Note: the PDK is modified. The flow below ran on IHP SG13G2 with a modified .lib file, in which the cells' delays, pin capacitances and power were randomly rescaled. The results are therefore not those of the original IHP SG13G2. The other PDK files (.lef, .gds, wire RC) are unchanged.

<file path="config.mk">
export PLATFORM = ihp-sg13g2
export DESIGN_NAME = mul_result_adder
export DESIGN_NICKNAME = d
export VERILOG_FILES = /design/src/rtl/mul_result_adder.sv
export SDC_FILE = /design/constraint.sdc
export NUM_CORES = 1
export LEC_CHECK = 0
export BUFFER_PORTS_ARGS = -buffer_cell sg13g2_buf_2
export CAP_MARGIN = 0
export CORE_MARGIN = 20
export CORE_UTILIZATION = 30
export DETAILED_ROUTE_END_ITERATION = 7
export LIB_FILES = /design/modified/sg13g2_stdcell_typ_1p20V_25C.lib
export PLACE_DENSITY = 0.58
export RECOVER_POWER = 25
export SYNTH_ARGS = -nofsm -noshare
export SYNTH_HDL_FRONTEND = slang
export SYNTH_SLANG_ARGS = --single-unit
</file>
<file path="constraint.sdc">
create_clock -name clk -period 4.94 [get_ports clk]
set_clock_uncertainty 0.15 [all_clocks]
set_input_delay 0.247 -clock clk [delete_from_list [all_inputs] [get_ports clk]]
set_output_delay 0.247 -clock clk [all_outputs]
set_load 0.005 [all_outputs]
</file>
<file path="src/rtl/mul_result_adder.sv">
// Final carry-propagate adder behind a carry-save multiplier: two-stage valid/ready
// pipeline returning the selected 64-bit half. Optional flush port: MUL_RESULT_ADDER_FLUSH_EN.
module mul_result_adder #(
    parameter int TAG_W = 5
) (
    input  logic             clk,
    input  logic             rst_n,
`ifdef MUL_RESULT_ADDER_FLUSH_EN
    input  logic             flush,
`endif
    input  logic             in_valid,
    output logic             in_ready,
    input  logic             in_sel,
    input  logic [TAG_W-1:0] in_tag,
    input  logic [63:0]      in_ls,
    input  logic [63:0]      in_lc,
    input  logic [63:0]      in_hs,
    input  logic [63:0]      in_hc,
    output logic             out_valid,
    input  logic             out_ready,
    output logic [63:0]      out_data,
    output logic [TAG_W-1:0] out_tag,
    output logic             busy
);

    logic             flush_int;

`ifdef MUL_RESULT_ADDER_FLUSH_EN
    assign flush_int = flush;
`else
    assign flush_int = 1'b0;
`endif

    logic             s1_valid;
    logic [63:0]      s1_lo;
    logic             s1_c;
    logic [63:0]      s1_hs;
    logic [63:0]      s1_hc;
    logic             s1_sel;
    logic [TAG_W-1:0] s1_tag;

    logic             s2_valid;
    logic [63:0]      s2_data;
    logic [TAG_W-1:0] s2_tag;

    logic             s2_load;
    logic             accept;
    logic [64:0]      lo_sum;
    logic [63:0]      hi_sum;

    // in_ready is derived from pipeline occupancy and out_ready only, never in_valid.
    assign s2_load  = s1_valid && (!s2_valid || out_ready);
    assign in_ready = !s1_valid || s2_load;
    assign accept   = in_valid && in_ready;

    assign lo_sum = {1'b0, in_ls} + {1'b0, in_lc};
    assign hi_sum = s1_hs + s1_hc + {63'd0, s1_c};

    always_ff @(posedge clk or negedge rst_n) begin
        if (!rst_n) begin
            s1_valid <= 1'b0;
        end else if (flush_int) begin
            s1_valid <= 1'b0;
        end else if (accept) begin
            s1_valid <= 1'b1;
        end else if (s2_load) begin
            s1_valid <= 1'b0;
        end
    end

    always_ff @(posedge clk or negedge rst_n) begin
        if (!rst_n) begin
            s1_lo  <= '0;
            s1_c   <= 1'b0;
            s1_hs  <= '0;
            s1_hc  <= '0;
            s1_sel <= 1'b0;
            s1_tag <= '0;
        end else if (accept && !flush_int) begin
            s1_lo  <= lo_sum[63:0];
            s1_c   <= lo_sum[64];
            s1_hs  <= in_hs;
            s1_hc  <= in_hc;
            s1_sel <= in_sel;
            s1_tag <= in_tag;
        end
    end

    // The high-half carry-out is dropped: the product wraps mod 2^128.
    always_ff @(posedge clk or negedge rst_n) begin
        if (!rst_n) begin
            s2_valid <= 1'b0;
        end else if (flush_int) begin
            s2_valid <= 1'b0;
        end else if (s2_load) begin
            s2_valid <= 1'b1;
        end else if (out_ready) begin
            s2_valid <= 1'b0;
        end
    end

    always_ff @(posedge clk or negedge rst_n) begin
        if (!rst_n) begin
            s2_data <= '0;
            s2_tag  <= '0;
        end else if (s2_load && !flush_int) begin
            s2_data <= s1_sel ? hi_sum : s1_lo;
            s2_tag  <= s1_tag;
        end
    end

    assign out_valid = s2_valid;
    assign out_data  = s2_data;
    assign out_tag   = s2_tag;
    assign busy      = s1_valid || s2_valid;

endmodule

</file>
<file path="ihp-sg13g2_excerpts/config.mk">
# Excerpt of ihp-sg13g2/config.mk
# A value set with ?= is a default, which the design's own settings replace.
export DONT_USE_CELLS += \
sg13g2_lgcp_1 \
sg13g2_sighold \
sg13g2_slgcp_1 \
sg13g2_dfrbp_2
export CORE_MARGIN ?= 17.5
export PLACE_DENSITY ?= 0.65
export MIN_ROUTING_LAYER    ?= Metal2
export MAX_ROUTING_LAYER    ?= Metal5
</file>
<file path="ihp-sg13g2_excerpts/tech.lef">
# Excerpt of ihp-sg13g2/lef/sg13g2_tech.lef
LAYER Metal1
  TYPE ROUTING ;
  DIRECTION HORIZONTAL ;
  PITCH 0.42 ;
  WIDTH 0.16 ;
END Metal1
LAYER Metal2
  TYPE ROUTING ;
  DIRECTION VERTICAL ;
  PITCH 0.48 ;
  WIDTH 0.20 ;
END Metal2
LAYER Metal3
  TYPE ROUTING ;
  DIRECTION HORIZONTAL ;
  PITCH 0.42 ;
  WIDTH 0.20 ;
END Metal3
LAYER Metal4
  TYPE ROUTING ;
  DIRECTION VERTICAL ;
  PITCH 0.48 ;
  WIDTH 0.20 ;
END Metal4
LAYER Metal5
  TYPE ROUTING ;
  DIRECTION HORIZONTAL ;
  PITCH 0.42 ;
  WIDTH 0.20 ;
END Metal5
# Excerpt of ihp-sg13g2/lef/sg13g2_stdcell.lef
SITE CoreSite
  CLASS CORE ;
  SIZE 0.48 BY 3.78 ;
END CoreSite
</file>
<file path="ihp-sg13g2_excerpts/setRC.tcl">
# Excerpt of ihp-sg13g2/setRC.tcl
# Resistance in kohm and capacitance in pF, per um of wire. Final timing uses extracted values instead.
set_layer_rc -layer Metal2 -resistance 2.53519E-03 -capacitance 1.69121E-04
set_layer_rc -layer Metal3 -resistance 1.54329E-03 -capacitance 1.82832E-04
set_layer_rc -layer Metal4 -resistance 6.31424E-04 -capacitance 1.66454E-04
set_layer_rc -layer Metal5 -resistance 6.84051E-04 -capacitance 8.57431E-05
set_wire_rc -signal -resistance 2.07259E-03 -capacitance 1.73072E-04
set_wire_rc -clock -resistance 2.48603E-03 -capacitance 1.44812E-04
</file>
<file path="ihp-sg13g2_excerpts/modified/cells.lib">
/* modified .lib: these are not the original PDK's values */
/* Excerpt of the modified library that the flow read. It holds, for a selection of cell families,
   the type with the most total area after synthesis of run 1. It also covers part of the worst
   setup path after synthesis of run 1. Some of that path's arcs have their delay table, with only
   the index points near the path's slews and loads. Further tables are examples, with their first
   few index points only. Everything else is left out. */
/* /design/modified/sg13g2_stdcell_typ_1p20V_25C.lib (modified) */
library (sg13g2_stdcell_typ_1p20V_25C) {
  delay_model : table_lookup;
  capacitive_load_unit (1,pf);
  leakage_power_unit : "1pW";
  time_unit : "1ns";
  voltage_unit : "1V";
  nom_voltage : 1.2;
  power_lut_template (POWER_7x7ds1) {
    variable_1 : input_transition_time;
    variable_2 : total_output_net_capacitance;
  }
  lu_table_template (TIMING_DELAY_7x7ds1) {
    variable_1 : input_net_transition;
    variable_2 : total_output_net_capacitance;
  }
  power_lut_template (passive_POWER_7x1ds1) {
    variable_1 : input_transition_time;
  }
  cell (sg13g2_a21oi_1) {
    area : 9.072;
    cell_leakage_power : 121.346;
    pin (Y) {
      direction : "output";
      function : "!((A1*A2)+B1)";
    }
    pin (A1) {
      direction : "input";
      capacitance : 0.00220016;
    }
    pin (A2) {
      direction : "input";
      capacitance : 0.00222613;
    }
    pin (B1) {
      direction : "input";
      capacitance : 0.00210115;
    }
  }
  cell (sg13g2_a21oi_2) {
    area : 14.5152;
    pin (Y) {
      direction : "output";
      function : "!((A1*A2)+B1)";
      timing () {
        related_pin : "A1";
        timing_sense : negative_unate;
        timing_type : combinational;
        cell_rise (TIMING_DELAY_7x7ds1) {
          index_1 ("0.0186, 0.0966");
          index_2 ("0.001, 0.0468");
          values ( \
            "0.0648876, 0.27135", \
            "0.102293, 0.320557" \
          );
        }
      }
    }
    pin (A1) {
      direction : "input";
      capacitance : 0.00424352;
    }
    pin (A2) {
      direction : "input";
      capacitance : 0.0044386;
    }
    pin (B1) {
      direction : "input";
      capacitance : 0.00411728;
    }
  }
  cell (sg13g2_and2_1) {
    area : 9.072;
    cell_leakage_power : 199.535;
    pin (X) {
      direction : "output";
      function : "(A*B)";
      timing () {
        related_pin : "A";
        timing_sense : positive_unate;
        timing_type : combinational;
        cell_rise (TIMING_DELAY_7x7ds1) {
          index_1 ("0.0186, 0.0966, 0.174");
          index_2 ("0.001, 0.0234");
          values ( \
            "0.0742532, 0.151292", \
            "0.110306, 0.188434", \
            "0.133964, 0.213018" \
          );
        }
      }
    }
    pin (A) {
      direction : "input";
      capacitance : 0.00236458;
    }
    pin (B) {
      direction : "input";
      capacitance : 0.00235859;
    }
  }
  cell (sg13g2_buf_1) {
    area : 7.2576;
    cell_leakage_power : 221.737;
    pin (X) {
      direction : "output";
      function : "A";
    }
    pin (A) {
      direction : "input";
      capacitance : 0.00199178;
    }
  }
  cell (sg13g2_buf_2) {
    area : 9.072;
    pin (X) {
      direction : "output";
      function : "A";
      timing () {
        related_pin : "A";
        timing_sense : positive_unate;
        timing_type : combinational;
        cell_fall (TIMING_DELAY_7x7ds1) {
          index_1 ("0.0186, 0.0966");
          index_2 ("0.001, 0.0468, 0.078");
          values ( \
            "0.0592163, 0.118891, 0.152975", \
            "0.0944088, 0.155345, 0.189511" \
          );
        }
      }
    }
    pin (A) {
      direction : "input";
      capacitance : 0.00230495;
    }
  }
  cell (sg13g2_dfrbpq_1) {
    area : 48.9888;
    cell_leakage_power : 898.508;
    pin (Q) {
      direction : "output";
      function : "IQ";
      timing () {
        related_pin : "CLK";
        timing_sense : non_unate;
        timing_type : rising_edge;
        cell_rise (TIMING_DELAY_7x7ds1) {
          index_1 ("0.0186, 0.0966");
          index_2 ("0.001, 0.0234");
          values ( \
            "0.161001, 0.228203", \
            "0.199699, 0.267493" \
          );
        }
      }
    }
    pin (CLK) {
      direction : "input";
      capacitance : 0.00193878;
      internal_power () {
        rise_power (passive_POWER_7x1ds1) {
          index_1 ("0.0186, 0.0966, 0.174");
          values ( \
            "0.00806416, 0.00778216, 0.00780144" \
          );
        }
      }
    }
    pin (D) {
      direction : "input";
      capacitance : 0.000993734;
    }
    pin (RESET_B) {
      direction : "input";
      capacitance : 0.00356066;
    }
    ff (IQ,IQN) {
      clear : "RESET_B'";
      clocked_on : "CLK";
      next_state : "D";
    }
  }
  cell (sg13g2_inv_1) {
    area : 5.4432;
    cell_leakage_power : 69.3035;
    pin (Y) {
      direction : "output";
      function : "!(A)";
      timing () {
        related_pin : "A";
        timing_sense : negative_unate;
        timing_type : combinational;
        cell_rise (TIMING_DELAY_7x7ds1) {
          index_1 ("0.0186, 0.0966, 0.174");
          index_2 ("0.001, 0.0234, 0.039");
          values ( \
            "0.024472, 0.101027, 0.152483", \
            "0.0474017, 0.151581, 0.205087", \
            "0.0588566, 0.191626, 0.251372" \
          );
        }
      }
    }
    pin (A) {
      direction : "input";
      capacitance : 0.00252336;
    }
  }
  cell (sg13g2_mux2_1) {
    area : 18.144;
    cell_leakage_power : 263.583;
    pin (X) {
      direction : "output";
      function : "(!S*A0)+(S*A1)";
      timing () {
        related_pin : "A0";
        timing_sense : positive_unate;
        timing_type : combinational;
        cell_rise (TIMING_DELAY_7x7ds1) {
          index_1 ("0.0186, 0.0966");
          index_2 ("0.001, 0.0234");
          values ( \
            "0.093315, 0.176728", \
            "0.135262, 0.219067" \
          );
        }
      }
      internal_power () {
        related_pin : "S";
        rise_power (POWER_7x7ds1) {
          index_1 ("0.0186, 0.0966");
          index_2 ("0.001, 0.0234, 0.039");
          values ( \
            "0.00689835, 0.0071876, 0.0072085", \
            "0.00682893, 0.00710351, 0.0071479" \
          );
        }
      }
    }
    pin (A0) {
      direction : "input";
      capacitance : 0.0020298;
    }
    pin (A1) {
      direction : "input";
      capacitance : 0.00210577;
    }
    pin (S) {
      direction : "input";
      capacitance : 0.00368673;
    }
  }
  cell (sg13g2_nand2_1) {
    area : 7.2576;
    cell_leakage_power : 125.118;
    pin (Y) {
      direction : "output";
      function : "!(A*B)";
    }
    pin (A) {
      direction : "input";
      capacitance : 0.00251076;
    }
    pin (B) {
      direction : "input";
      capacitance : 0.00259096;
    }
  }
  cell (sg13g2_nand3_1) {
    area : 9.072;
    pin (Y) {
      direction : "output";
      function : "!(A*B*C)";
      timing () {
        related_pin : "B";
        timing_sense : negative_unate;
        timing_type : combinational;
        cell_fall (TIMING_DELAY_7x7ds1) {
          index_1 ("0.0186, 0.0966");
          index_2 ("0.001, 0.0234");
          values ( \
            "0.0517154, 0.182984", \
            "0.0769219, 0.216373" \
          );
        }
      }
    }
    pin (A) {
      direction : "input";
      capacitance : 0.0025054;
    }
    pin (B) {
      direction : "input";
      capacitance : 0.00261826;
    }
    pin (C) {
      direction : "input";
      capacitance : 0.00259188;
    }
  }
  cell (sg13g2_nor2_1) {
    area : 7.2576;
    cell_leakage_power : 101.996;
    pin (Y) {
      direction : "output";
      function : "!(A+B)";
    }
    pin (A) {
      direction : "input";
      capacitance : 0.00276702;
    }
    pin (B) {
      direction : "input";
      capacitance : 0.00265634;
    }
  }
  cell (sg13g2_nor3_2) {
    area : 16.3296;
    pin (Y) {
      direction : "output";
      function : "!(A+B+C)";
      timing () {
        related_pin : "B";
        timing_sense : negative_unate;
        timing_type : combinational;
        cell_fall (TIMING_DELAY_7x7ds1) {
          index_1 ("0.0186, 0.0966, 0.174, 0.3294");
          index_2 ("0.001, 0.0468, 0.078");
          values ( \
            "0.0434137, 0.131993, 0.189983", \
            "0.0885309, 0.210268, 0.272372", \
            "0.113721, 0.270032, 0.342196", \
            "0.147283, 0.360334, 0.452056" \
          );
        }
      }
    }
    pin (A) {
      direction : "input";
      capacitance : 0.00524132;
    }
    pin (B) {
      direction : "input";
      capacitance : 0.00523414;
    }
    pin (C) {
      direction : "input";
      capacitance : 0.00507038;
    }
  }
  cell (sg13g2_o21ai_1) {
    area : 9.072;
    cell_leakage_power : 132.972;
    pin (Y) {
      direction : "output";
      function : "!((A1+A2)*B1)";
      timing () {
        related_pin : "A2";
        timing_sense : negative_unate;
        timing_type : combinational;
        cell_fall (TIMING_DELAY_7x7ds1) {
          index_1 ("0.0186, 0.0966, 0.174");
          index_2 ("0.001, 0.0234");
          values ( \
            "0.0440411, 0.149714", \
            "0.0700735, 0.18899", \
            "0.0843039, 0.22137" \
          );
        }
      }
      internal_power () {
        related_pin : "B1";
        rise_power (POWER_7x7ds1) {
          index_1 ("0.0186, 0.0966, 0.174");
          index_2 ("0.001, 0.0234");
          values ( \
            "0.00108747, 0.00141724", \
            "0.000988987, 0.00126568", \
            "0.0010842, 0.0011728" \
          );
        }
      }
    }
    pin (A1) {
      direction : "input";
      capacitance : 0.00242752;
    }
    pin (A2) {
      direction : "input";
      capacitance : 0.00240523;
    }
    pin (B1) {
      direction : "input";
      capacitance : 0.00231093;
    }
  }
  cell (sg13g2_or2_1) {
    area : 9.072;
    cell_leakage_power : 229.79;
    pin (X) {
      direction : "output";
      function : "(A+B)";
      timing () {
        related_pin : "A";
        timing_sense : positive_unate;
        timing_type : combinational;
        cell_rise (TIMING_DELAY_7x7ds1) {
          index_1 ("0.0186, 0.0966");
          index_2 ("0.001, 0.0234");
          values ( \
            "0.0518574, 0.112554", \
            "0.086048, 0.147226" \
          );
        }
      }
    }
    pin (A) {
      direction : "input";
      capacitance : 0.00180219;
    }
    pin (B) {
      direction : "input";
      capacitance : 0.0016769;
    }
  }
  cell (sg13g2_xnor2_1) {
    area : 14.5152;
    cell_leakage_power : 188.924;
    pin (Y) {
      direction : "output";
      function : "!(A^B)";
      timing () {
        related_pin : "A";
        timing_sense : non_unate;
        timing_type : combinational;
        cell_rise (TIMING_DELAY_7x7ds1) {
          index_1 ("0.0186, 0.0966, 0.174");
          index_2 ("0.001, 0.0234");
          values ( \
            "0.0718029, 0.246068", \
            "0.108158, 0.28853", \
            "0.130742, 0.325204" \
          );
        }
      }
    }
    pin (A) {
      direction : "input";
      capacitance : 0.00545314;
    }
    pin (B) {
      direction : "input";
      capacitance : 0.00493566;
    }
  }
}
</file>
Results with the modified .lib:
# == Word level (Yosys, flattened, before mapping) ==
# Cells that the tools add are included.
# op_classes
shifts,0
n_bitwise,0
div,0
multipliers,0
mux,5
add_sub_neg,3
eq_ne,0
order_cmp,0
reduce_logical,9
# op_table
cell,n
adder 64 x 64 -> 65 bit,1
adder 64 x 1 -> 64 bit,1
adder 64 bit,1
two-way mux 64 bit,1
two-way mux 1 bit,4
nonzero test 2 bit,2
logical OR 1 bit,3
logical AND 1 bit,2
zero test 1 bit,2
# totals
latch_bits,0
ff_bits,270
output_inout_bits,72
ram_bits,0
mem_bits_ro,0
input_bits,266
memories,0
word_cells,27

# == Depth between registers and ports, before layout ==
# Gate-level depths: netlist of run 1.
# logic_depth
depth_word,6
mapped_depth,27
ltp_nobuf,19

# == Worst setup path after synthesis of run 1 ==
# No wires, ideal clock.
# synth_path
kind,input to register
start,input port in_ls[1]
end,register s1_c
slack_ns,1.452
setup_ns,0.143
arrival_time_ns,3.195
stages,23
t_required_ns,4.647
n_path_buf,5
path_cell_list,buf_8 a22oi_1 buf_2 o21ai_1 a21o_2 a221oi_1 buf_1 or2_1 buf_4 a221oi_1 a221oi_1 nand3b_1 a21o_1 nand3_1 a22oi_1 nor3_2 a21oi_2 o21ai_1 buf_2 a21oi_2 o21ai_1 a221oi_1 a21oi_2
# synth_between
elab_chain_cells,1
# synth_lines
item,line_no,text
"start, declared",15,"input logic [63:0] in_ls,"
adder 64 x 64 -> 65 bit,56,"assign lo_sum = {1'b0, in_ls} + {1'b0, in_lc};"
"end signal, assigned",81,s1_c <= lo_sum[64];
"end, declared",36,logic s1_c;
# No other way between the ends.
# A chain may end at the register's enable or synchronous reset.

# == Worst setup path in the final report of run 1 ==
# layout_path
start,register s1_hs[1]
end,register s2_data[57] (netlist: out_data[57])
# layout_between
elab_chain_cells,3
# layout_lines
item,line_no,text
"start, declared",37,logic [63:0] s1_hs;
"start signal, assigned",82,s1_hs <= in_hs;
adder 64 bit,57,"assign hi_sum = s1_hs + s1_hc + {63'd0, s1_c};"
adder 64 x 1 -> 64 bit,57,
two-way mux 64 bit,107,s2_data <= s1_sel ? hi_sum : s1_lo;
"end signal, assigned",107,
"end, declared",43,logic [63:0] s2_data;
# No other way between the ends.

# == The excerpt's cells in the synthesized netlist of run 1 ==
# synth_cells_by_type
cell_type,n,total_area_um2
dfrbpq_1,270,13227.0
mux2_1,152,2757.9
o21ai_1,278,2522.0
xnor2_1,156,2264.4
buf_1,303,2199.1
nand2_1,220,1596.7
a21oi_1,172,1560.4
nor2_1,162,1175.7
inv_1,103,560.6
nand3_1,47,426.4
buf_2,42,381.0
or2_1,33,299.4
and2_1,28,254.0
a21oi_2,10,145.2
nor3_2,4,65.3
other types (20),411,4975.8
all cells,2391,34410.8

# == Slew, load and delay along the worst setup path after synthesis of run 1 ==
# No wires, ideal clock.
# synth_launch
kind,input to register
port_arrival_ns,0.2470
# synth_arcs
cell_type,arc,edge_in_out,input_transition_ns,load_cap_pF,cell_delay_ns,t_out_ns
buf_8,A to X,fall to fall,0.0000,0.0152,0.0574,0.3044
a22oi_1,B1 to Y,fall to rise,0.0201,0.0023,0.0996,0.4040
buf_2,A to X,rise to rise,0.0919,0.0103,0.1025,0.5065
o21ai_1,A1 to Y,rise to fall,0.0348,0.0046,0.0755,0.5820
a21o_2,A2 to X,fall to fall,0.0542,0.0044,0.2220,0.8040
a221oi_1,B2 to Y,fall to rise,0.0501,0.0020,0.1947,0.9987
buf_1,A to X,rise to rise,0.1469,0.0068,0.1103,1.1090
or2_1,A to X,rise to rise,0.0409,0.0034,0.0681,1.1771
buf_4,A to X,rise to rise,0.0236,0.0153,0.0827,1.2598
a221oi_1,A1 to Y,rise to fall,0.0319,0.0042,0.1093,1.3691
a221oi_1,A2 to Y,fall to rise,0.1217,0.0047,0.2870,1.6560
nand3b_1,A_N to Y,rise to rise,0.1983,0.0068,0.1273,1.7833
a21o_1,A2 to X,rise to rise,0.0554,0.0053,0.1730,1.9564
nand3_1,B to Y,rise to fall,0.0633,0.0069,0.1022,2.0586
a22oi_1,A2 to Y,fall to rise,0.0839,0.0052,0.1700,2.2286
nor3_2,B to Y,rise to fall,0.1292,0.0088,0.1225,2.3510
a21oi_2,A2 to Y,fall to rise,0.0911,0.0130,0.1720,2.5230
o21ai_1,A2 to Y,rise to fall,0.1277,0.0023,0.0829,2.6059
buf_2,A to X,fall to fall,0.0429,0.0123,0.0850,2.6909
a21oi_2,A1 to Y,fall to rise,0.0318,0.0130,0.1259,2.8168
o21ai_1,A1 to Y,rise to fall,0.1253,0.0021,0.0951,2.9119
a221oi_1,B1 to Y,fall to rise,0.0502,0.0042,0.2057,3.1176
a21oi_2,B1 to Y,rise to fall,0.1870,0.0010,0.0773,3.1948
# synth_path_end
arrival_time_ns,3.1948
t_required_ns,4.6472
slack_ns,1.4524

Results with the modified .lib:
==> results of run 1 <==
-- power breakdown --
group | internal (W) | switching, W
combinational | 0.000586 | 0.000879
sequential | 0.00261 | 0.000282
clock | 0.00103 | 0.000605
-- worst register-to-register path, delay by kind of cell, from the launching register on --
| kind | cells | stage delay, ns |
|---|---|---|
| AOI/OAI and AO/OA | 13 | 2.71 |
| DFF | 1 | 0.22 |
| xor gates and xnor gates | 1 | 0.16 |
| and+or+nand+nor | 5 | 1.01 |
-- per-stage QoR --
| stage | worst slack [ns] | utilization [%] |
|---|---|---|
| 5_1_grt | 0.04269 | 33.78 |
| 4_1_cts | 0.5278 | 33.83 |
| 2_1_floorplan | 1.452 | - |
| 6_report | 0.5417 | 33.78 |
| 3_5_place_dp | 0.2506 | 31.81 |
| 3_3_place_gp | 0.3778 | 31.81 |
-- placed cells by master (no fill, tap or decap), drive strengths merged --
cell,synthesis,routed
buf,351,528
o21ai,278,278
dfrbpq,270,270
nand2,220,220
a21oi,182,182
nor2,163,163
xnor2,156,156
mux2,152,152
inv,103,103
xor2,96,96
a21o,56,56
nand3,47,47
nor2b,47,47
nor3,47,47
a221oi,43,43
nand2b,36,36
or2,33,33
a22oi,30,30
and2,28,28
and3,11,11
nor4,11,11
or3,10,10
nand4,9,9
nand3b,7,7
or4,4,4
dlygate4sd3,0,3
and4,1,1
-- area by class of cell --
class | instances | area (um2) | area share (%)
clock buffer | 50 | 2237 | 5.883
inverter | 103 | 560.7 | 1.474
multi-input combinational | 1667 | 17940 | 47.18
sequential | 270 | 13230 | 34.78
timing repair buffer | 481 | 4062 | 10.68
-- cell usage after synthesis --
master	number	area (um2)
buf_1	303	2199
o21ai_1	278	2522
dfrbpq_1	270	13230
nand2_1	220	1597
a21oi_1	172	1560
nor2_1	162	1176
xnor2_1	156	2264
mux2_1	152	2758
inv_1	103	560.6
xor2_1	96	1393
a21o_1	55	698.5
nand3_1	47	426.4
nor2b_1	46	417.3
a221oi_1	43	624.2
nor3_1	43	390.1
buf_2	42	381.0
nand2b_1	36	326.6
or2_1	33	299.4
a22oi_1	30	325.5
and2_1	28	254.0
and3_1	11	139.7
a21oi_2	10	145.2
nor4_1	10	108.9
or3_1	10	127.0
nand4_1	9	97.98
nand3b_1	7	88.91
buf_4	4	58.06
nor3_2	4	65.32
or4_1	4	58.06
buf_8	2	47.17
a21o_2	1	14.52
and4_1	1	14.52
nor2_2	1	10.89
nor2b_2	1	12.70
nor4_2	1	21.77
-- worst paths after layout --
kind / cells past startpoint / end / slack, ns / start
worst max-delay path: 19 / out_data[57] / 0.54 / s1_hs[1]
worst min-delay path: 2 / s1_hs[14] / 0.05 / in_hs[14]
worst max register to register: 19 / out_data[57] / 0.54 / s1_hs[1]
worst min register to register: 2 / s1_lo[5] / 0.13 / s1_lo[5]
max in group asynchronous: 7 / s1_hc[49] / 3.13 / rst_n
min in group asynchronous: 2 / out_data[13] / 0.29 / rst_n
-- logic make-up (layout without fill, tap and decap cells) --
| group | count (synthesis) | after routing | share of synthesized area (%) |
|---|---|---|---|
| buffers and inverters | 454 | 634 | 9.433 |
| xor gates and xnor gates | 252 | 252 | 10.63 |
| muxes | 152 | 152 | 8.015 |
| DFF | 270 | 270 | 38.44 |
| AOI/OAI and AO/OA | 589 | 589 | 17.12 |
| and+or+nand+nor | 674 | 674 | 16.37 |
-- sequential cells by signal (all words and copies together) (netlist names) --
name       flops
s1_valid       1
s1_lo         64
out_valid      1
s1_sel         1
out_tag        5
s1_c           1
s1_hc         64
s1_hs         64
out_data      64
s1_tag         5
-- per-layer routing --
layer	part of all wire (%)	routed length, um	up-vias	track usage (%)
Metal1	-	-	8436	-
Metal2	49	41840	7514	17.05
Metal3	49	41080	271	13.09
Metal4	2.1	1744	0	0.07928
Metal5	0	0	-	0
==> impl_metrics.py, run 1 <==
metrics = {
    "run_status": {
        "run_status": "finished clean",
    },
    "finish": {
        "drive_above_1_share_pct": 14.31,
        "stdcell_area_um2": 38030,
        "synthToLayoutAreaGrowth_pct": 10.50,
        "n_antenna_cell": 0,
        "final_nets": 2832,
        "fill_cells": 7369,
        "fin_cells": 2571,
    },
    "synthesis": {
        "ys_seq_elements": 270,
        "yosysSeqAreaShare_pct": 38.44,
        "synth.cell_area_um2": 34410,
        "syn-num-nets": 2657,
        "synth.avg_cell_area_um2": 14.39,
        "syn_inst": 2391,
        "synth_cell_types": 35,
        "ys_warn_count": 1,
    },
    "sta": {
        "finalCriticalPeriod_ns": 4.398,
        "tightest_slew_ns": 0.4443,
        "slew_headroom_pct": 82.28,
        "timing.fmax_ghz": 0.2274,
        "drv_fanout": 0,
        "final_hold_viol_count": 0,
        "rsz0062_at_grt": "no",
        "timing.hold.ws_ns": 0.04751,
        "finalSetupTns_ns": 0,
        "slew_violations": 0,
        "finalSetupViolCount": 0,
        "fin_crit_sh_pct": 89.03,
    },
    "global_routing": {
        "grt_first_pass_wirelength_um": 123100,
        "grt_usage_pct": 7.466,
        "grt_max_degree": 9,
        "grt-ovfl-total": 0,
        "antenna_found_initial": 0,
        "grt_pass1_vias": 16630,
    },
    "worst_setup_path": {
        "cp.required_ns": 4.91,
        "crit_slowest_cell": "a221oi_1",
        "critical_path.top_delay_family": "compound AO/OA/AOI/OAI gates",
        "path_class": "reg -> reg",
        "crit_fanout": 5,
        "crit_arrival_ns": 4.37,
        "path_buf_inv": 0,
        "slowest_delay_ns": 0.33,
        "end_kind": "register",
        "crit_chain": "nor2_1, nor3_2, a221oi_1, nor3_1, o21ai_1, nand3_1, a21oi_2, a21oi_1, a21o_1, a21oi_1, o21ai_1, a21oi_1, o21ai_1, o21ai_1, a21oi_1, nor2_1, xnor2_1, a21oi_1, o21ai_1",
        "worst_setup_path_start_kind": "register",
    },
    "clock_tree": {
        "root_buffer": "buf_16",
        "clock_latency_ns": 0.26,
        "cts_tree": "built",
        "clock-sinks": 270,
        "htree_levels": 3,
        "path_clk_slew_ns": 0.02,
        "cts_buffer_depth": 3,
        "cts_resized": 0,
        "cts_setup_buffers": 0,
        "cts_buffers": 43,
        "holdBufCountCts": 2,
    },
    "routing": {
        "drt_iter0_drc": 714,
        "first_pass_iters": 5,
        "via_per_inst": 6.309,
        "ant_nets": 0,
        "drc": 0,
        "num_vias": 16220,
        "routed_wl_um": 84660,
        "wl_per_cell_um": 32.93,
    },
    "floorplan": {
        "boundaryPins": 338,
        "die_w_um": 378.7,
        "nWellTaps": 0,
        "start_util_pct": 30.57,
        "core_area_um2": 112600,
        "die_height_um": 378.7,
        "dieArea_um2": 143400,
        "rows": 88,
    },
    "placement": {
        "io_buffers": 337,
        "post_dp_cell_area_um2": 35810,
        "dp_cells": 2518,
        "dp_hpwl_um": 71410,
        "routabilityCongestion": 0.5406,
    },
    "power": {
        "max-vdd-ir-drop_uv": 3329,
        "pwr_density_cell_nw_per_um2": 157.7,
        "leakagePower_nw": 5761,
        "power_w": 0.005995,
    },
    "job": {
        "cap_violations": 0,
    },
    "worst_hold_path": {
        "hold_class": "in -> reg",
    },
}
Power figures use the tool's default switching activity.
==> inputs of run 2 (changes only) <==
REMOVE_ABC_BUFFERS = 1   (was not set)
Results with the modified .lib:
==> run 2 against run 1 <==
  * Worst hold slack better by 0.0023 ns
  * Critical path depth stayed put
  * Sequential share of layout area down 1.4 points
  * Utilization is 1.4 points higher
  * Critical endpoint is now out_data[29]
  * Highest routed layer is now Metal5
==> impl_metrics.py, run 2 (same netlist as run 1, synthesis figures left out) <==
metrics = {
    "global_routing": {
        "use_metal2_pct": 17.77,
        "grt_first_pass_wirelength_um": 124400,
        "grt_pass1_vias": 17100,
        "grt-ovfl-total": 0,
        "antenna_found_initial": 5,
        "grt_usage_pct": 7.504,
        "grtUsagemetal4_pct": 0.03817,
        "metal3_usage_pct": 12.68,
        "grt_max_degree": 9,
        "grt-busiest-layer": "Metal2",
    },
    "placement": {
        "dp_hpwl_um": 70560,
        "io_buffers": 337,
        "dp_slack_ns": 0.04635,
        "routabilityCongestion": 0.5607,
    },
    "clock_tree": {
        "cts_buffers": 43,
        "clock_latency_ns": 0.26,
        "cts_buffer_depth": 3,
        "clock-sinks": 270,
        "root_buffer": "buf_16",
        "cts_tree": "built",
        "path_clk_slew_ns": 0.02,
        "htree_levels": 3,
    },
    "floorplan": {
        "dieArea_um2": 143400,
        "rows": 88,
        "die_w_um": 378.7,
        "start_util_pct": 30.57,
        "die_height_um": 378.7,
        "core_area_um2": 112600,
        "boundaryPins": 338,
        "nWellTaps": 0,
    },
    "routing": {
        "drc": 0,
        "num_vias": 16580,
        "via_per_inst": 6.203,
        "ant_nets": 0,
        "wl_per_cell_um": 31.90,
        "first_pass_iters": 5,
        "drt_iter0_drc": 656,
        "routed_wl_um": 85240,
    },
    "finish": {
        "final_common_cell": "buf_2",
        "synthToLayoutAreaGrowth_pct": 15.13,
        "fill_cells": 7229,
        "final_nets": 2932,
        "drive_above_1_share_pct": 13.29,
        "final_cell_mix": "286 x buf_2, 278 x o21ai_1, 270 x dfrbpq_1",
    },
    "sta": {
        "finalSetupViolCount": 0,
        "final_hold_viol_count": 0,
        "rsz0062_at_grt": "no",
        "timing.fmax_ghz": 0.2254,
        "timing.hold.ws_ns": 0.04977,
        "slew_violations": 0,
        "drv_fanout": 0,
        "finalSetupTns_ns": 0,
        "finalCriticalPeriod_ns": 4.437,
        "setup_ws_ns": 0.5035,
        "fin_crit_sh_pct": 89.81,
        "slew_headroom_pct": 81.75,
        "tightest_slew_ns": 0.4577,
    },
    "worst_setup_path": {
        "crit_fanout": 6,
        "regToRegSetupSlack_ns": 0.50,
        "cp.required_ns": 4.91,
        "end_kind": "register",
        "path_buf_inv": 0,
        "crit_slowest_cell": "a22oi_1",
        "crit_arrival_ns": 4.41,
        "critical_path.top_delay_family": "compound AO/OA/AOI/OAI gates",
        "worst_setup_path_start_kind": "register",
        "crit_top_cell": "a21oi_2",
        "crit_chain": "nand3_1, nor2b_1, a221oi_1, nor2_1, a21oi_2, o21ai_1, a221oi_1, a21o_1, a21o_1, a21oi_1, a21oi_2, a22oi_1, nor2_1, a21oi_2, a21o_1, a21oi_2, xnor2_1, a21oi_1, o21ai_1",
        "slowest_delay_ns": 0.38,
        "path_class": "reg -> reg",
    },
    "power": {
        "max-vdd-ir-drop_uv": 3236,
        "leakagePower_nw": 5728,
        "pwr_density_cell_nw_per_um2": 151.4,
    },
    "worst_hold_path": {
        "hold_class": "in -> reg",
    },
    "job": {
        "cap_violations": 0,
    },
    "run_status": {
        "run_status": "finished clean",
    },
}
run 2: path summary, 6_finish.rpt:
kind,from,end,cells past startpoint
worst min register to register,s1_lo[29],s1_lo[29],2
min in group asynchronous,rst_n,s1_hs[44],1
worst max register to register,s1_hc[6],out_data[29],19
max in group asynchronous,rst_n,s1_lo[16],7
worst min-delay path,in_hc[33],s1_hc[33],2
worst max-delay path,s1_hc[6],out_data[29],19
run 2: area by class of cell:
class / count / area (um2) / share of cell area, %
clock buffer: 50 / 2237 / 5.647
antenna: 1 / 5.443 / 0.01374
multi-input combinational: 1667 / 17940 / 45.28
timing repair buffer: 581 / 5650 / 14.26
sequential: 270 / 13230 / 33.39
inverter: 103 / 560.7 / 1.415
run 2: stage by stage:
| step | util, % | instance area (um2) | power (W) | std cells |
|---|---|---|---|---|
| 2_1_floorplan | - | 31730 | 0.003727 | 2040 |
| 3_3_place_gp | 31.82 | 35820 | 0.004318 | 2520 |
| 3_5_place_dp | 31.82 | 35820 | 0.004349 | 2520 |
| 4_1_cts | 35.22 | 39640 | 0.006061 | 2667 |
| 5_1_grt | 35.19 | 39610 | 0.006355 | 2671 |
| 6_report | 35.20 | 39620 | 0.005996 | 2672 |
run 2: repair_timing:
item,in CTS,in global routing
hold buffers,97,2
setup buffers,0,2
gates resized for setup,0,0
endpoints found under the setup margin,0,6
hold endpoints to repair,97,2
run 2: layer usage:
layer	vias up	wire [um]	part of all wire, %
Metal4	10	1913	2.2
Metal3	287	39800	47
Metal5	-	71	0.083
Metal1	8636	-	-
Metal2	7642	43450	51
run 2: report_power, final:
group / switching [W] / internal, W
registers: 0.000251 / 0.00261
logic: 0.000866 / 0.000614
clock network: 0.000623 / 0.00103
==> inputs of run 3 (changes only) <==
CORE_MARGIN = not set   (was 20)
Results with the modified .lib:
==> run 3 against run 2 <==
  * Worst hold slack barely moved
  * Sequential share of layout area rose by 0.11 points
  * Final cell count fell by 0.34%
  * Combinational power barely moved
  * Sequential power barely moved
  * Critical path type unchanged
==> impl_metrics.py, run 3 (same netlist as run 1, synthesis figures left out) <==
metrics = {
    "job": {
        "cap_violations": 0,
    },
    "sta": {
        "finalSetupViolCount": 0,
        "drv_fanout": 0,
        "fin_crit_sh_pct": 88.38,
        "tightest_slew_ns": 0.4789,
        "finalCriticalPeriod_ns": 4.366,
        "rsz0062_at_grt": "no",
        "timing.hold.ws_ns": 0.04932,
        "timing.fmax_ghz": 0.2290,
        "finalSetupTns_ns": 0,
        "slew_violations": 0,
        "slew_headroom_pct": 80.90,
        "final_hold_viol_count": 0,
    },
    "worst_setup_path": {
        "crit_arrival_ns": 4.34,
        "cp.required_ns": 4.91,
        "regToRegSetupSlack_ns": 0.57,
        "worst_setup_path_start_kind": "register",
        "end_kind": "register",
        "slowest_delay_ns": 0.39,
        "crit_chain": "nor2_1, nor3_2, a221oi_1, buf_2, buf_1, or3_1, a21oi_2, o21ai_1, a221oi_1, a21o_1, a21o_1, a21oi_1, a21oi_2, a22oi_1, nor2_1, a21oi_2, a21o_1, a21oi_2, xnor2_1, a21oi_1, o21ai_1",
        "ff2ff_path_depth": 21,
        "crit_top_cell": "a21oi_2",
        "path_class": "reg -> reg",
        "crit_slowest_cell": "a22oi_1",
        "crit_fanout": 7,
    },
    "clock_tree": {
        "clock_latency_ns": 0.26,
        "root_buffer": "buf_16",
        "clock-sinks": 270,
        "path_clk_slew_ns": 0.02,
        "htree_levels": 3,
        "cts_buffer_depth": 3,
        "cts_tree": "built",
        "cts_buffers": 43,
    },
    "finish": {
        "final_core_util_pct": 34.68,
        "synthToLayoutAreaGrowth_pct": 14.74,
        "drive_above_1_share_pct": 13.97,
        "n_antenna_cell": 0,
        "fill_cells": 7353,
        "final_common_cell": "buf_2",
        "fin_cells": 2663,
        "final_cell_mix": "302 x buf_2, 278 x o21ai_1, 270 x dfrbpq_1",
        "final_nets": 2924,
    },
    "floorplan": {
        "core_area_um2": 113800,
        "boundaryPins": 338,
        "dieArea_um2": 139600,
        "die_height_um": 373.7,
        "die_w_um": 373.7,
        "nWellTaps": 0,
        "start_util_pct": 30.23,
        "rows": 89,
    },
    "routing": {
        "wl_metal4_um": 1011,
        "drc": 0,
        "drt_iter0_drc": 730,
        "wl_per_cell_um": 30.55,
        "via_per_inst": 6.082,
        "ant_nets": 0,
        "drt-metal2-wl_um": 41350,
        "num_vias": 16200,
        "routed_wl_um": 81340,
        "first_pass_iters": 5,
        "wl_metal3_um": 38910,
    },
    "power": {
        "max-vdd-ir-drop_uv": 2835,
        "leakagePower_nw": 5816,
        "pwr_density_cell_nw_per_um2": 151.6,
        "power_w": 0.005986,
    },
    "placement": {
        "io_buffers": 337,
        "routabilityCongestion": 0.5639,
        "dp_cells": 2523,
        "dp_hpwl_um": 66460,
    },
    "run_status": {
        "run_status": "finished clean",
    },
    "global_routing": {
        "grt-ovfl-total": 0,
        "grt_usage_pct": 7.394,
        "grt_pass1_vias": 16860,
        "antenna_found_initial": 2,
        "grt_max_degree": 9,
        "grt_first_pass_wirelength_um": 119500,
    },
    "worst_hold_path": {
        "hold_class": "in -> reg",
        "hold_depth": 2,
    },
}
[run 3: changes by cell type in the layout (fill, tap and decap cells not counted), sizes merged]
cell | before | now
dlygate4sd3 | 99 | 87
antennanp | 1 | 0
buf | 532 | 536
[run 3: final timing paths]
kind,end,start
max,out_data[29],s1_hs[2]
min,s1_hc[18],in_hc[18]
max reg2reg,out_data[29],s1_hs[2]
min reg2reg,s1_lo[5],s1_lo[5]
max in group asynchronous,s1_lo[9],rst_n
min in group asynchronous,s1_hs[41],rst_n
[run 3: final cells by class]
cell class / instances / area, um2 / area share [%]
inverters: 103 / 560.7 / 1.420
clock buffers: 50 / 2237 / 5.666
repair buffers: 573 / 5512 / 13.96
multi-input cells: 1667 / 17950 / 45.45
flip-flops and latches: 270 / 13230 / 33.50
[run 3: worst max-delay path, delay by kind of cell, from the launching register on]
kind,cells,cell delay (ns)
buffers and inverters,2,0.19
AOI/OAI and AO/OA,14,2.82
DFF,1,0.25
xor gates and xnor gates,1,0.15
and+or+nand+nor,4,0.67
[run 3: stage by stage]
step | setup slack (ns) | area (um2)
finish | 0.5740 | 39480
global route | 0.04387 | 39480
CTS | 0.05022 | 39370
detailed placement | -0.02697 | 35850
global placement | 0.1160 | 35850
floorplan | 0.1225 | 31730
[run 3: repair_timing]
item,in CTS,in global routing
endpoints found under the hold margin,78,9
gates resized for setup,1,0
pin swaps,0,2
endpoints found under the setup margin,1,6
cloned,0,0
setup buffers,0,3
hold buffers,78,9
[run 3: power by group]
group	total, W	internal [W]	switching, W
registers	0.00286	0.00261	0.000252
clock network	0.00165	0.00103	0.000620
logic	0.00147	0.000617	0.000853
[run 3: routing by layer]
layer / part of all wire [%] / track usage [%] / vias up
Metal5: 0.089 / 0 / -
Metal1: - / - / 8634
Metal2: 51 / 16.95 / 7376
Metal4: 1.2 / 0 / 6
Metal3: 48 / 12.93 / 181
